### config.mk
export PLATFORM = asap7
export DESIGN_NAME = bcd_uart_tx
export DESIGN_NICKNAME = d
export VERILOG_FILES = /design/src/rtl/bcd_uart_tx.sv
export SDC_FILE = /design/constraint.sdc
export NUM_CORES = 1
export LEC_CHECK = 0
export BUFFER_PORTS_ARGS = -buffer_cell BUFx4_ASAP7_75t_R
export CELL_PAD_IN_SITES_DETAIL_PLACEMENT = 0
export CELL_PAD_IN_SITES_GLOBAL_PLACEMENT = 2
export CORE_AREA = 1 1 10.1 9.4
export CORNER = BC
export CTS_CLUSTER_SIZE = 24
export DETAILED_ROUTE_END_ITERATION = 12
export DIE_AREA = 0 0 11.1 10.4
export PLACE_DENSITY = 0.76
export SLEW_MARGIN = 15
export SYNTH_ARGS = -nofsm -noshare
export SYNTH_HDL_FRONTEND = slang
export SYNTH_SLANG_ARGS = --single-unit
export TNS_END_PERCENT = 1
### constraint.sdc
# times in ps, capacitances in fF
create_clock -name clk -period 320 [get_ports clk]
set_input_delay 16 -clock clk [delete_from_list [all_inputs] [get_ports clk]]
set_output_delay 16 -clock clk [all_outputs]
set_load 1 [all_outputs]
### src/rtl/bcd_uart_tx.sv
// -----------------------------------------------------------------------------
// bcd_uart_tx
//
// Sends a 3-digit packed BCD value over a UART transmit line. Each accepted
// start sends one 5-character line: hundreds, tens and units as ASCII, then
// CR and LF. The serial format is 8N1, LSB first, with a bit period of
// DIV = CLK_HZ/BAUD clock cycles.
//
// Parameters:
//   CLK_HZ   - clock frequency in Hz
//   BAUD     - bit rate; CLK_HZ/BAUD (truncated) must be at least 2
//   BLANK_LZ - 1: leading-zero digits are sent as a space; 0: sent as '0'
//
// Ports:
//   clk   - clock; all logic runs on its rising edge
//   rst   - asynchronous active-high reset; aborts any line in progress
//   bcd   - [11:8] hundreds, [7:4] tens, [3:0] units; captured when a start
//           is accepted
//   start - request to send one line; accepted only while busy is low
//   busy  - high while a line is being sent
//   done  - single-cycle pulse when the last stop bit of a line completes
//   txd   - serial output, idles high, driven straight from a register
// -----------------------------------------------------------------------------
module bcd_uart_tx #(
  parameter int CLK_HZ   = 50000000,
  parameter int BAUD     = 115200,
  parameter bit BLANK_LZ = 1'b1
) (
  input  logic        clk,
  input  logic        rst,
  input  logic [11:0] bcd,
  input  logic        start,
  output logic        busy,
  output logic        done,
  output logic        txd
);

  localparam int DIV   = CLK_HZ / BAUD;
  localparam int CNT_W = (DIV > 1) ? $clog2(DIV) : 1;

  localparam logic [CNT_W-1:0] BAUD_LAST = CNT_W'(DIV - 1);
  localparam logic [2:0]       BIT_LAST  = 3'd7;
  localparam logic [2:0]       CHR_LAST  = 3'd4;

  typedef enum logic [1:0] {
    S_IDLE,
    S_START,
    S_DATA,
    S_STOP
  } state_t;

  state_t           state_q;
  logic [CNT_W-1:0] baud_q;
  logic [CNT_W-1:0] baud_d;
  logic [2:0]       bit_q;
  logic [2:0]       bit_d;
  logic [2:0]       chr_q;
  logic [2:0]       chr_d;
  logic [11:0]      bcd_q;
  logic             txd_q;
  logic             busy_q;
  logic             done_q;

  logic [7:0]       cur_chr;
  logic             baud_last;

  // One digit to ASCII. Digits A-F have no decimal glyph and become '?'.
  function automatic logic [7:0] digit_char(input logic [3:0] d,
                                            input logic       blank);
    logic [7:0] c;
    if (blank) begin
      c = 8'h20;
    end else if (d > 4'd9) begin
      c = 8'h3F;
    end else begin
      c = 8'h30 + {4'h0, d};
    end
    return c;
  endfunction

  // Character at position idx of the line. Blanking looks at the raw digit
  // value, so an invalid digit is nonzero and stops leading-zero blanking.
  // The units digit is never blanked so a value of zero still shows "0".
  function automatic logic [7:0] char_at(input logic [2:0]  idx,
                                         input logic [11:0] val);
    logic [3:0] h;
    logic [3:0] t;
    logic [3:0] u;
    logic       h_zero;
    logic       t_zero;
    logic [7:0] c;
    h      = val[11:8];
    t      = val[7:4];
    u      = val[3:0];
    h_zero = (h == 4'd0);
    t_zero = (t == 4'd0);
    case (idx)
      3'd0:    c = digit_char(h, BLANK_LZ && h_zero);
      3'd1:    c = digit_char(t, BLANK_LZ && h_zero && t_zero);
      3'd2:    c = digit_char(u, 1'b0);
      3'd3:    c = 8'h0D;
      default: c = 8'h0A;
    endcase
    return c;
  endfunction

  always_comb begin
    cur_chr   = char_at(chr_q, bcd_q);
    baud_last = (baud_q == BAUD_LAST);
    baud_d    = baud_q + {{(CNT_W-1){1'b0}}, 1'b1};
    bit_d     = bit_q + 3'd1;
    chr_d     = chr_q + 3'd1;
  end

  // Transmit FSM. Every output is a register so txd cannot glitch. The
  // character byte for the next bit is looked up from the captured digits,
  // which lets the line continue unaffected by later changes on bcd.
  always_ff @(posedge clk or posedge rst) begin
    if (rst) begin
      state_q <= S_IDLE;
      baud_q  <= '0;
      bit_q   <= '0;
      chr_q   <= '0;
      bcd_q   <= '0;
      txd_q   <= 1'b1;
      busy_q  <= 1'b0;
      done_q  <= 1'b0;
    end else begin
      done_q <= 1'b0;
      case (state_q)
        S_IDLE: begin
          // busy is already low in the done cycle, so a start there is
          // accepted and the next start bit follows one idle-high cycle.
          if (start) begin
            bcd_q   <= bcd;
            chr_q   <= '0;
            bit_q   <= '0;
            baud_q  <= '0;
            txd_q   <= 1'b0;
            busy_q  <= 1'b1;
            state_q <= S_START;
          end
        end

        S_START: begin
          if (baud_last) begin
            baud_q  <= '0;
            bit_q   <= '0;
            txd_q   <= cur_chr[0];
            state_q <= S_DATA;
          end else begin
            baud_q <= baud_d;
          end
        end

        S_DATA: begin
          if (baud_last) begin
            baud_q <= '0;
            if (bit_q == BIT_LAST) begin
              bit_q   <= '0;
              txd_q   <= 1'b1;
              state_q <= S_STOP;
            end else begin
              bit_q <= bit_d;
              txd_q <= cur_chr[bit_d];
            end
          end else begin
            baud_q <= baud_d;
          end
        end

        S_STOP: begin
          if (baud_last) begin
            baud_q <= '0;
            if (chr_q != CHR_LAST) begin
              chr_q   <= chr_d;
              txd_q   <= 1'b0;
              state_q <= S_START;
            end else begin
              chr_q   <= '0;
              busy_q  <= 1'b0;
              done_q  <= 1'b1;
              state_q <= S_IDLE;
            end
          end else begin
            baud_q <= baud_d;
          end
        end

        default: begin
          state_q <= S_IDLE;
          baud_q  <= '0;
          bit_q   <= '0;
          chr_q   <= '0;
          txd_q   <= 1'b1;
          busy_q  <= 1'b0;
        end
      endcase
    end
  end

  assign busy = busy_q;
  assign done = done_q;
  assign txd  = txd_q;

endmodule

==> flow_summary_export.csv, run 1 <==
group,metric,value,unit
status,run_status,"finished, final reports clean",
finish,multiInputGateArea,14.6,µm²
synthesis,ys_seq_area_share,42.7,%
clocking,path_clk_slew,24,ps
worst_setup_path,r2r_setup_slack,96,ps
global_route,grt_pass1_vias,1950,
synthesis,ys_seq_elements,32,
clocking,cts_sinks,32,
detailed_routing,wl_m4,34,µm
hold_path,hold_class,"in -> reg",
synthesis,ys.flop_type,"DFFASRHQNx1",
power,p_per_area,16600,nW/µm²
synthesis,ys_types,31,
global_route,grt.total_usage,6.10,%
placed_design,place_congestion,0.525,
worst_setup_path,worstSetupEndpointType,"register",
clocking,cts_root_buffer,"BUFx2",
timing,setup_viol,0,
floorplan,die_x,11.1,µm
finish,fin_util,46.8,%
clocking,cts.path.max_buffers,2,
worst_setup_path,crit_arrival,251,ps
synthesis,synth_warnings,1,
detailed_routing,wl_m2,245,µm
finish,drive_gt1_share,30.4,%
clocking,cts_tree,"built",
timing,period_share,70.0,%
power,power,569,µW
power,peakVddDrop,2.97,mV
worst_setup_path,crit_type,"reg -> reg",
global_route,grtUsagem2,15.6,%
worst_setup_path,cp-start-kind,"register",
floorplan,die_h,10.4,µm
detailed_routing,num_vias,2063,
worst_setup_path,r2r_cells,6,
timing,worst_slew_margin_rel,56.4,%
placed_design,placed_cells,313,
detailed_routing,drt-wirelength-per-cell,1.59,µm
timing,tightest_slew,140,ps
timing,finalClockSkew,3.93,ps
floorplan,core_area,73.5,µm²
timing,rsz0062_at_grt,"false",
finish,fin_cells,333,
global_route,globalRoutem4Util,1.71,%
detailed_routing,wl_m3,235,µm
timing,whs,6.79,ps
synthesis,post_synth_inst_count,211,
worst_setup_path,crit_path_max_fanout,13,
global_route,m3_usage,10.7,%
finish,area_growth,20.9,%
hold_path,whs_path_depth,3,
synthesis,yosysTopAreaCellShare,42.7,%
global_route,grt_max_degree,29,
finish,regArea,12.1,µm²
floorplan,io_pins,18,
synthesis,yosys-top-cells-area,"DFFASRHQNx1 43%, AO21x1 8.6%, AND3x1 6.2%, NAND2x1 5.8%, OA21x2 5.7%",
global_route,grt_pass1_wl,913,µm
power,p_leak,0.0172,µW
detailed_routing,first_pass_iters,2,
clocking,htree_levels,2,
global_route,globalRoute.busiestLayer,"M2",
clocking,cts-resized-gates,0,
timing,fmax,4.46,GHz
synthesis,yosys.area.top_type,"DFFASRHQNx1",
finish,n_fill_cell,418,
synthesis,syn_area,28.4,µm²
hold_path,worstHoldEndpoint,"bcd_q[0]$_DFFE_PP0P_",
global_route,overflow,0,
detailed_routing,ant_nets,0,
floorplan,die_area,115,µm²
finish,final_nets,287,
finish,diodes,0,
clocking,clk_latency,39,ps
detailed_routing,vias_per_cell,6.20,
clocking,cts_buffers,5,
timing,finalSetupTns,0,ps
worst_setup_path,cp.required,347,ps
floorplan,start_util,38.7,%
worst_setup_path,cp-startpoint,"state_q[0]$_DFFE_PP0P_",
timing,hold_viol,0,
worst_setup_path,rr_startpoint,"state_q[0]$_DFFE_PP0P_",
flow_run,cap_violations,0,
detailed_routing,post-route-drc-count,0,
hold_path,holdCritStartpoint,"bcd[0]",
worst_setup_path,reg2reg_to,"baud_q[8]$_DFFE_PP0P_",
timing,slew_viol_final,0,
synthesis,yosys.cell_count.top_type,"DFFASRHQNx1",
synthesis,async_reset_ff_share,100,%
timing,period_needed,224,ps
placed_design,portBuffers,17,
placed_design,dpl.hpwl,394,µm
detailed_routing,wl,530,µm
detailed_routing,drt_iter0_markers,18,
floorplan,floorplan.rows,30,
synthesis,syn_area_per_cell,0.135,µm²
synthesis,synthTopCellsByCount,"32 x DFFASRHQNx1, 28 x AO21x1, 21 x INVx1",
-- state kept, by name, summed over array words and instances (netlist names) --
signal,flops
baud_q,9
bcd_q,12
bit_q,3
busy,1
chr_q,3
done,1
state_q,2
txd,1
-- cells by family after synthesis --
kind of cell | Yosys count | share of synthesized area (%)
compound gates | 63 | 22.9
other cells | 1 | 0.154
xor+xnor | 4 | 2.31
flops | 32 | 42.7
simple gates | 81 | 26.2
buf+inv | 30 | 5.79
-- cells in the final DEF (no fill, tap or decap), drive strengths merged, types with 6 or more instances in the layout --
master / synthesis / layout
AO21: 28 / 28
NOR2: 6 / 6
TIEHI: 1 / 32
BUF: 9 / 40
OA21: 16 / 16
AND2: 12 / 12
DFFASRHQN: 32 / 32
INV: 21 / 21
AND3: 20 / 20
OAI21: 9 / 9
NAND2: 20 / 20
OR3: 8 / 8
-- per-stage QoR --
stage	worst slack (ps)	cell area, µm²
floorplan	126	29.8
global placement	101	32.8
detailed placement	99.0	32.8
CTS	97.0	34.4
global route	88.5	34.4
finish	96.0	34.4
-- layout make-up --
cell class              instances  area share [%]
tie cells                      32            4.07
inverters                      21            2.67
well taps                      60            5.09
repair buffers                 32            8.36
clock buffers                   8            1.99
flip-flops and latches         32            35.3
multi-input cells             148            42.5
-- routing by layer --
layer	up-vias	part of all wire, %
M7	-	0
M1	814	-
M4	14	6.4
M3	77	44
M2	1158	46
M6	0	0
M5	0	2.6
-- worst max-delay path, stage by stage (launching register included) --
cell and delay [ps]:
DFFASRHQNx1 76, NAND2x2 25, NOR2x2 12, OR4x2 39
OR4x1 34, XNOR2x1 12, AND2x4 15
-- report_power, final --
group | total, µW | switching [µW] | internal (µW)
clock network | 94.9 | 51.9 | 42.9
logic | 228 | 99.2 | 129
registers | 247 | 64.2 | 183
-- how the worst max path moves through the flow --
stage / to / slack [ps] / depth (start not counted)
4_1_cts: baud_q[8]$_DFFE_PP0P_ / 97 / 6
3_3_place_gp: baud_q[8]$_DFFE_PP0P_ / 101 / 6
3_5_place_dp: baud_q[8]$_DFFE_PP0P_ / 99 / 6
2_1_floorplan: chr_q[2]$_DFFE_PP0P_ / 126 / 6
5_1_grt: baud_q[8]$_DFFE_PP0P_ / 89 / 6
6_report: baud_q[8]$_DFFE_PP0P_ / 96 / 6
-- repair_timing --
| action | CTS | global route |
|---|---|---|
| hold buffers | 12 | 0 |
| endpoints found under the hold margin | 12 | 0 |
| setup buffers | 0 | 0 |
(Power assumes the default switching activity.)
==> inputs of run 2 (changes only) <==
- clock period: 320 -> 210 ps (I/O delays scaled with it)
==> run 2 against run 1 <==
- global-route usage is 0.11 points higher
- sequential power rose by 38%
- die area unchanged
- cell area up 6.5%
- worst hold slack worse by 4.9 ps
- critical path depth down 1
- first-iteration DRC count increased to 3.4 times the previous value
- flip-flop and latch count stayed put
- non-clock buffer count is 23 higher
- clock skew shrank 0.59 ps
- critical endpoint is now bcd_q[0]$_DFFE_PP0P_
- largest cell class unchanged
- largest power group is now combinational cells
==> flow_summary_export.csv, run 2 (synthesis results as in run 1) <==
group,metric,value,unit
detailed_routing,wl_m3,265,µm
floorplan,core_area,73.5,µm²
detailed_routing,wl_m4,37,µm
finish,final_nets,310,
clocking,cts_sinks,32,
detailed_routing,wl,564,µm
placed_design,place_congestion,0.518,
worst_setup_path,crit_family,"buffers and inverters",
timing,slew_viol_final,0,
timing,period_needed,202,ps
power,peakVddDrop,4.89,mV
clocking,cts-resized-gates,0,
clocking,cts_hold_buf,12,
finish,largest_registers,"bcd_q: 12 flops, baud_q: 9 flops",
timing,finalClockSkew,3.33,ps
finish,diodes,0,
detailed_routing,drt_iter0_markers,62,
clocking,clk_latency,38,ps
global_route,grt_max_degree,33,
finish,area_growth,28.8,%
detailed_routing,ant_nets,0,
timing,setup_viol,0,
clocking,cts_tree,"built",
finish,top_register,"bcd_q",
global_route,grt_pass1_wl,923,µm
power,p_per_area,26300,nW/µm²
timing,tightest_slew,77.1,ps
global_route,grt.total_usage,6.22,%
flow_run,cap_violations,0,
timing,rsz0062_at_grt,"false",
timing,worst_slew_margin_rel,75.9,%
clocking,path_clk_slew,22,ps
floorplan,die_x,11.1,µm
clocking,htree_levels,2,
worst_setup_path,max_stage_delay,51,ps
placed_design,dpl.hpwl,415,µm
timing,finalSetupTns,0,ps
finish,largest_reg_flops,12,
clocking,cts_setup_buffers,0,
finish,layout_common_cells,"32 x DFFASRHQNx1, 32 x TIEHIx1, 28 x AO21x1, 27 x BUFx2, 21 x INVx1",
floorplan,start_util,38.7,%
hold_path,hold_class,"in -> reg",
timing,whs,1.84,ps
status,run_status,"finished, final reports clean",
timing,period_share,96.2,%
detailed_routing,wl_m2,250,µm
detailed_routing,drt-wirelength-per-cell,1.58,µm
timing,fmax,4.95,GHz
timing,hold_viol,0,
clocking,cts_buffers,5,
power,p_leak,0.0196,µW
clocking,cts_root_buffer,"BUFx2",
placed_design,portBuffers,17,
detailed_routing,vias_per_cell,5.97,
global_route,overflow,0,
worst_setup_path,worstSetupEndpointType,"register",
worst_setup_path,crit_path_max_fanout,20,
detailed_routing,post-route-drc-count,0,
floorplan,floorplan.rows,30,
finish,drive_gt1_share,35.8,%
worst_setup_path,crit_type,"reg -> reg",
finish,n_fill_cell,422,
placed_design,dpl_cell_area,34.0,µm²
worst_setup_path,cp.required,235,ps
floorplan,io_pins,18,
global_route,grt_pass1_vias,1889,
worst_setup_path,cp-start-kind,"register",
floorplan,die_area,115,µm²
clocking,cts.path.max_buffers,2,
worst_setup_path,crit_arrival,227,ps
worst_setup_path,path_buf_inv,2,
detailed_routing,num_vias,2125,
worst_setup_path,critPathSlowestCell,"DFFASRHQNx1",
finish,final_area,36.6,µm²
floorplan,die_h,10.4,µm
worst_setup_path,path_cells,"BUFx3 > AND2x2 > NAND2x1 > BUFx6f > OA21x2",
detailed_routing,first_pass_iters,3,
-- run 2: changes by cell type in the layout (fill, tap and decap cells not counted) --
cell	previous run	this run
BUFx3	3	15
BUFx2	19	27
BUFx12	0	2
BUFx6f	0	1
-- run 2: metal layers --
| metal | share of wire [%] | GRT usage (%) | up-vias |
|---|---|---|---|
| M7 | 0 | 0 | - |
| M6 | 0 | 0 | 0 |
| M5 | 2.1 | 1.80 | 0 |
| M4 | 6.6 | 2.23 | 12 |
| M3 | 47 | 10.9 | 89 |
| M2 | 44 | 15.8 | 1165 |
| M1 | - | - | 859 |
-- run 2: report_power, final --
group	internal, µW	total (µW)	switching [µW]
clock network	117	198	80.7
logic	227	423	196
registers	278	341	63.4
-- run 2: cell type report --
cell class | instances | area, µm² | area share (%)
multi-input cells | 148 | 14.6 | 39.9
flip-flops and latches | 32 | 12.1 | 33.1
repair buffers | 55 | 4.80 | 13.1
well taps | 60 | 1.75 | 4.78
tie cells | 32 | 1.40 | 3.82
clock buffers | 8 | 1.01 | 2.75
inverters | 21 | 0.919 | 2.51
-- run 2: final timing paths --
check / startpoint / endpoint / slack, ps / cells past startpoint
worst min register to register: busy$_DFFE_PP0P_ / busy$_DFFE_PP0P_ / 49 / 2
worst max register to register: state_q[1]$_DFFE_PP0P_ / bcd_q[0]$_DFFE_PP0P_ / 8 / 5
max in group asynchronous: rst / txd$_DFFE_PP1P_ / 155 / 4
min in group asynchronous: rst / baud_q[3]$_DFFE_PP0P_ / 10 / 4
worst max-delay path: state_q[1]$_DFFE_PP0P_ / bcd_q[0]$_DFFE_PP0P_ / 8 / 5
worst min-delay path: bcd[4] / bcd_q[4]$_DFFE_PP0P_ / 2 / 3
-- run 2: through the flow --
step	setup slack, ps	total power (µW)	util (%)	std cells
floorplan	15.7	670	-	242
global placement	13.5	762	46.3	326
detailed placement	11.1	762	46.3	326
CTS	9.01	963	48.8	346
global route	3.76	997	49.8	356
finish	8.04	962	49.8	356
-- run 2: worst min-delay path: cells and delay by family --
family / cells / cell delay [ps]
buf+inv: 2 / 27
compound gates: 1 / 16
==> inputs of run 3 (changes only) <==
- SETUP_SLACK_MARGIN: unset -> 15.0
==> run 3 against run 2 <==
- via count fell by 0.66%
- power increased by 0.33%
- non-clock buffer count rose by 1
- global-route usage unchanged
- final cell count grew 0.28%
- register-to-register slack better by 6 ps
- setup slack gained 6.1 ps
- critical path depth rose by 1
- clock skew up 0.11 ps
- clock power hardly changed
- worst hold slack improved by 0.092 ps
- largest cell class unchanged
- highest routed layer unchanged
==> flow_summary_export.csv, run 3 (synthesis results as in run 1) <==
group,metric,value,unit
placed_design,place_congestion,0.518,
timing,finalClockSkew,3.44,ps
worst_setup_path,crit_type,"reg -> reg",
timing,setup_viol,0,
detailed_routing,drt_iter0_markers,56,
floorplan,die_x,11.1,µm
timing,rsz0062_at_grt,"true",
power,seqPwrFrac,35.4,%
finish,fin_cells,357,
finish,layout_common_cells,"32 x DFFASRHQNx1, 32 x TIEHIx1, 28 x AO21x1, 27 x BUFx2, 21 x INVx1",
floorplan,start_util,38.7,%
finish,drive_gt1_share,37.0,%
worst_setup_path,path_buf_inv,0,
global_route,overflow,0,
clocking,path_clk_slew,22,ps
power,p_leak,0.0199,µW
worst_setup_path,path_cells,"NAND2x2 > NOR2x2 > OR4x2 > OR4x1 > XNOR2x1 > AND2x4",
detailed_routing,wl,561,µm
clocking,cts_tree,"built",
placed_design,dpl_cell_area,34.0,µm²
finish,top_register,"bcd_q",
timing,period_share,93.3,%
worst_setup_path,crit_family,"simple AND/OR/NAND/NOR gates",
hold_path,holdCritStartpoint,"bcd[4]",
placed_design,dpl.hpwl,415,µm
floorplan,io_pins,18,
clocking,cts_buffers,5,
detailed_routing,num_vias,2111,
timing,period_needed,196,ps
timing,hold_viol,0,
clocking,cts_root_buffer,"BUFx2",
power,power_frac_comb,44.1,%
detailed_routing,post-route-drc-count,0,
worst_setup_path,cp.required,236,ps
power,clkPwrFrac,20.5,%
timing,tightest_slew,76.7,ps
hold_path,hold_class,"in -> reg",
global_route,grt.total_usage,6.22,%
timing,fmax,5.11,GHz
placed_design,placed_cells,326,
power,p_per_area,26100,nW/µm²
floorplan,die_h,10.4,µm
global_route,grt_pass1_vias,1889,
detailed_routing,ant_nets,0,
timing,finalSetupTns,0,ps
clocking,cts.path.max_buffers,2,
detailed_routing,wl_m4,40,µm
global_route,grt_pass1_wl,923,µm
flow_run,cap_violations,0,
detailed_routing,first_pass_iters,3,
timing,slew_viol_final,0,
power,sw_frac_of_total,35.5,%
worst_setup_path,critPathSlowestCell,"DFFASRHQNx1",
floorplan,die_area,115,µm²
clocking,htree_levels,2,
worst_setup_path,worstSetupEndpointType,"register",
clocking,cts_sinks,32,
worst_setup_path,crit_path_max_fanout,5,
finish,largest_registers,"bcd_q: 12 flops, baud_q: 9 flops",
worst_setup_path,max_stage_delay,53,ps
worst_setup_path,cp-startpoint,"state_q[1]$_DFFE_PP0P_",
finish,fin_util,50.3,%
detailed_routing,wl_m2,248,µm
finish,largest_reg_flops,12,
floorplan,floorplan.rows,30,
finish,area_growth,30.1,%
detailed_routing,drt-wirelength-per-cell,1.57,µm
worst_setup_path,cp-start-kind,"register",
detailed_routing,wl_m3,260,µm
timing,worst_slew_margin_rel,76.0,%
clocking,clk_latency,38,ps
power,power.switching,343,µW
status,run_status,"finished, final reports clean",
global_route,grt_max_degree,33,
detailed_routing,vias_per_cell,5.91,
floorplan,core_area,73.5,µm²
finish,diodes,0,
finish,final_nets,311,
worst_setup_path,rr_startpoint,"state_q[1]$_DFFE_PP0P_",
worst_setup_path,crit_arrival,221,ps
placed_design,portBuffers,17,
finish,final_area,37.0,µm²
power,intPower,622,µW
power,peakVddDrop,4.90,mV
run 3: cell count changes in the layout (fill, tap and decap cells not counted), sizes merged:
cell,change
BUF,+1
run 3: layout make-up:
type	count	area (µm²)
clock buffer	8	1.01
fill	419	36.5
inverter	21	0.919
multi-input combinational	148	14.9
sequential	32	12.1
tap	60	1.75
tie	32	1.40
timing repair buffer	56	4.91
run 3: worst min-delay path, cell delays in order:
cell,delay [ps]
BUFx2,10
BUFx4,17
OA21x2,16
run 3: final timing paths:
kind | cells after the start | to | slack (ps)
min in group asynchronous | 4 | baud_q[3]$_DFFE_PP0P_ | 11
worst min-delay path | 3 | bcd_q[4]$_DFFE_PP0P_ | 2
worst max register to register | 6 | baud_q[8]$_DFFE_PP0P_ | 14
worst max-delay path | 6 | baud_q[8]$_DFFE_PP0P_ | 14
max in group asynchronous | 4 | txd$_DFFE_PP1P_ | 156
worst min register to register | 2 | busy$_DFFE_PP0P_ | 49
run 3: power groups by stage:
stage	clock network, µW	registers [µW]	logic (µW)
after detailed placement	0	347	415
after CTS	201	341	423
after global routing	208	347	446
after global placement	0	348	414
final	198	342	425
after floorplan	0	362	308
run 3: stage by stage:
stage | power [µW] | hold slack, ps | setup slack, ps
after global placement | 762 | 32.3 | 13.5
after floorplan | 670 | 15.4 | 15.7
after CTS | 965 | 0.213 | 10.7
after detailed placement | 762 | 32.4 | 11.1
after global routing | 1000 | 0.0910 | 10.9
final | 965 | 1.93 | 14.1
run 3: per-layer routing:
layer  up-vias  part of all wire (%)  GRT usage, %
M3          83                    46          10.9
M4          12                   7.1          2.23
M6           0                     0             0
M7           -                     0             0
M5           0                   2.1          1.80
M2        1155                    44          15.8
M1         861                     -             -
run 3: what timing repair did:
item | in CTS | in global routing
setup buffers | 0 | 1
cloned | 0 | 0
endpoints found under the hold margin | 12 | 12
gates resized for setup | 1 | 3
endpoints found under the setup margin | 16 | 9
hold buffers | 12 | 10
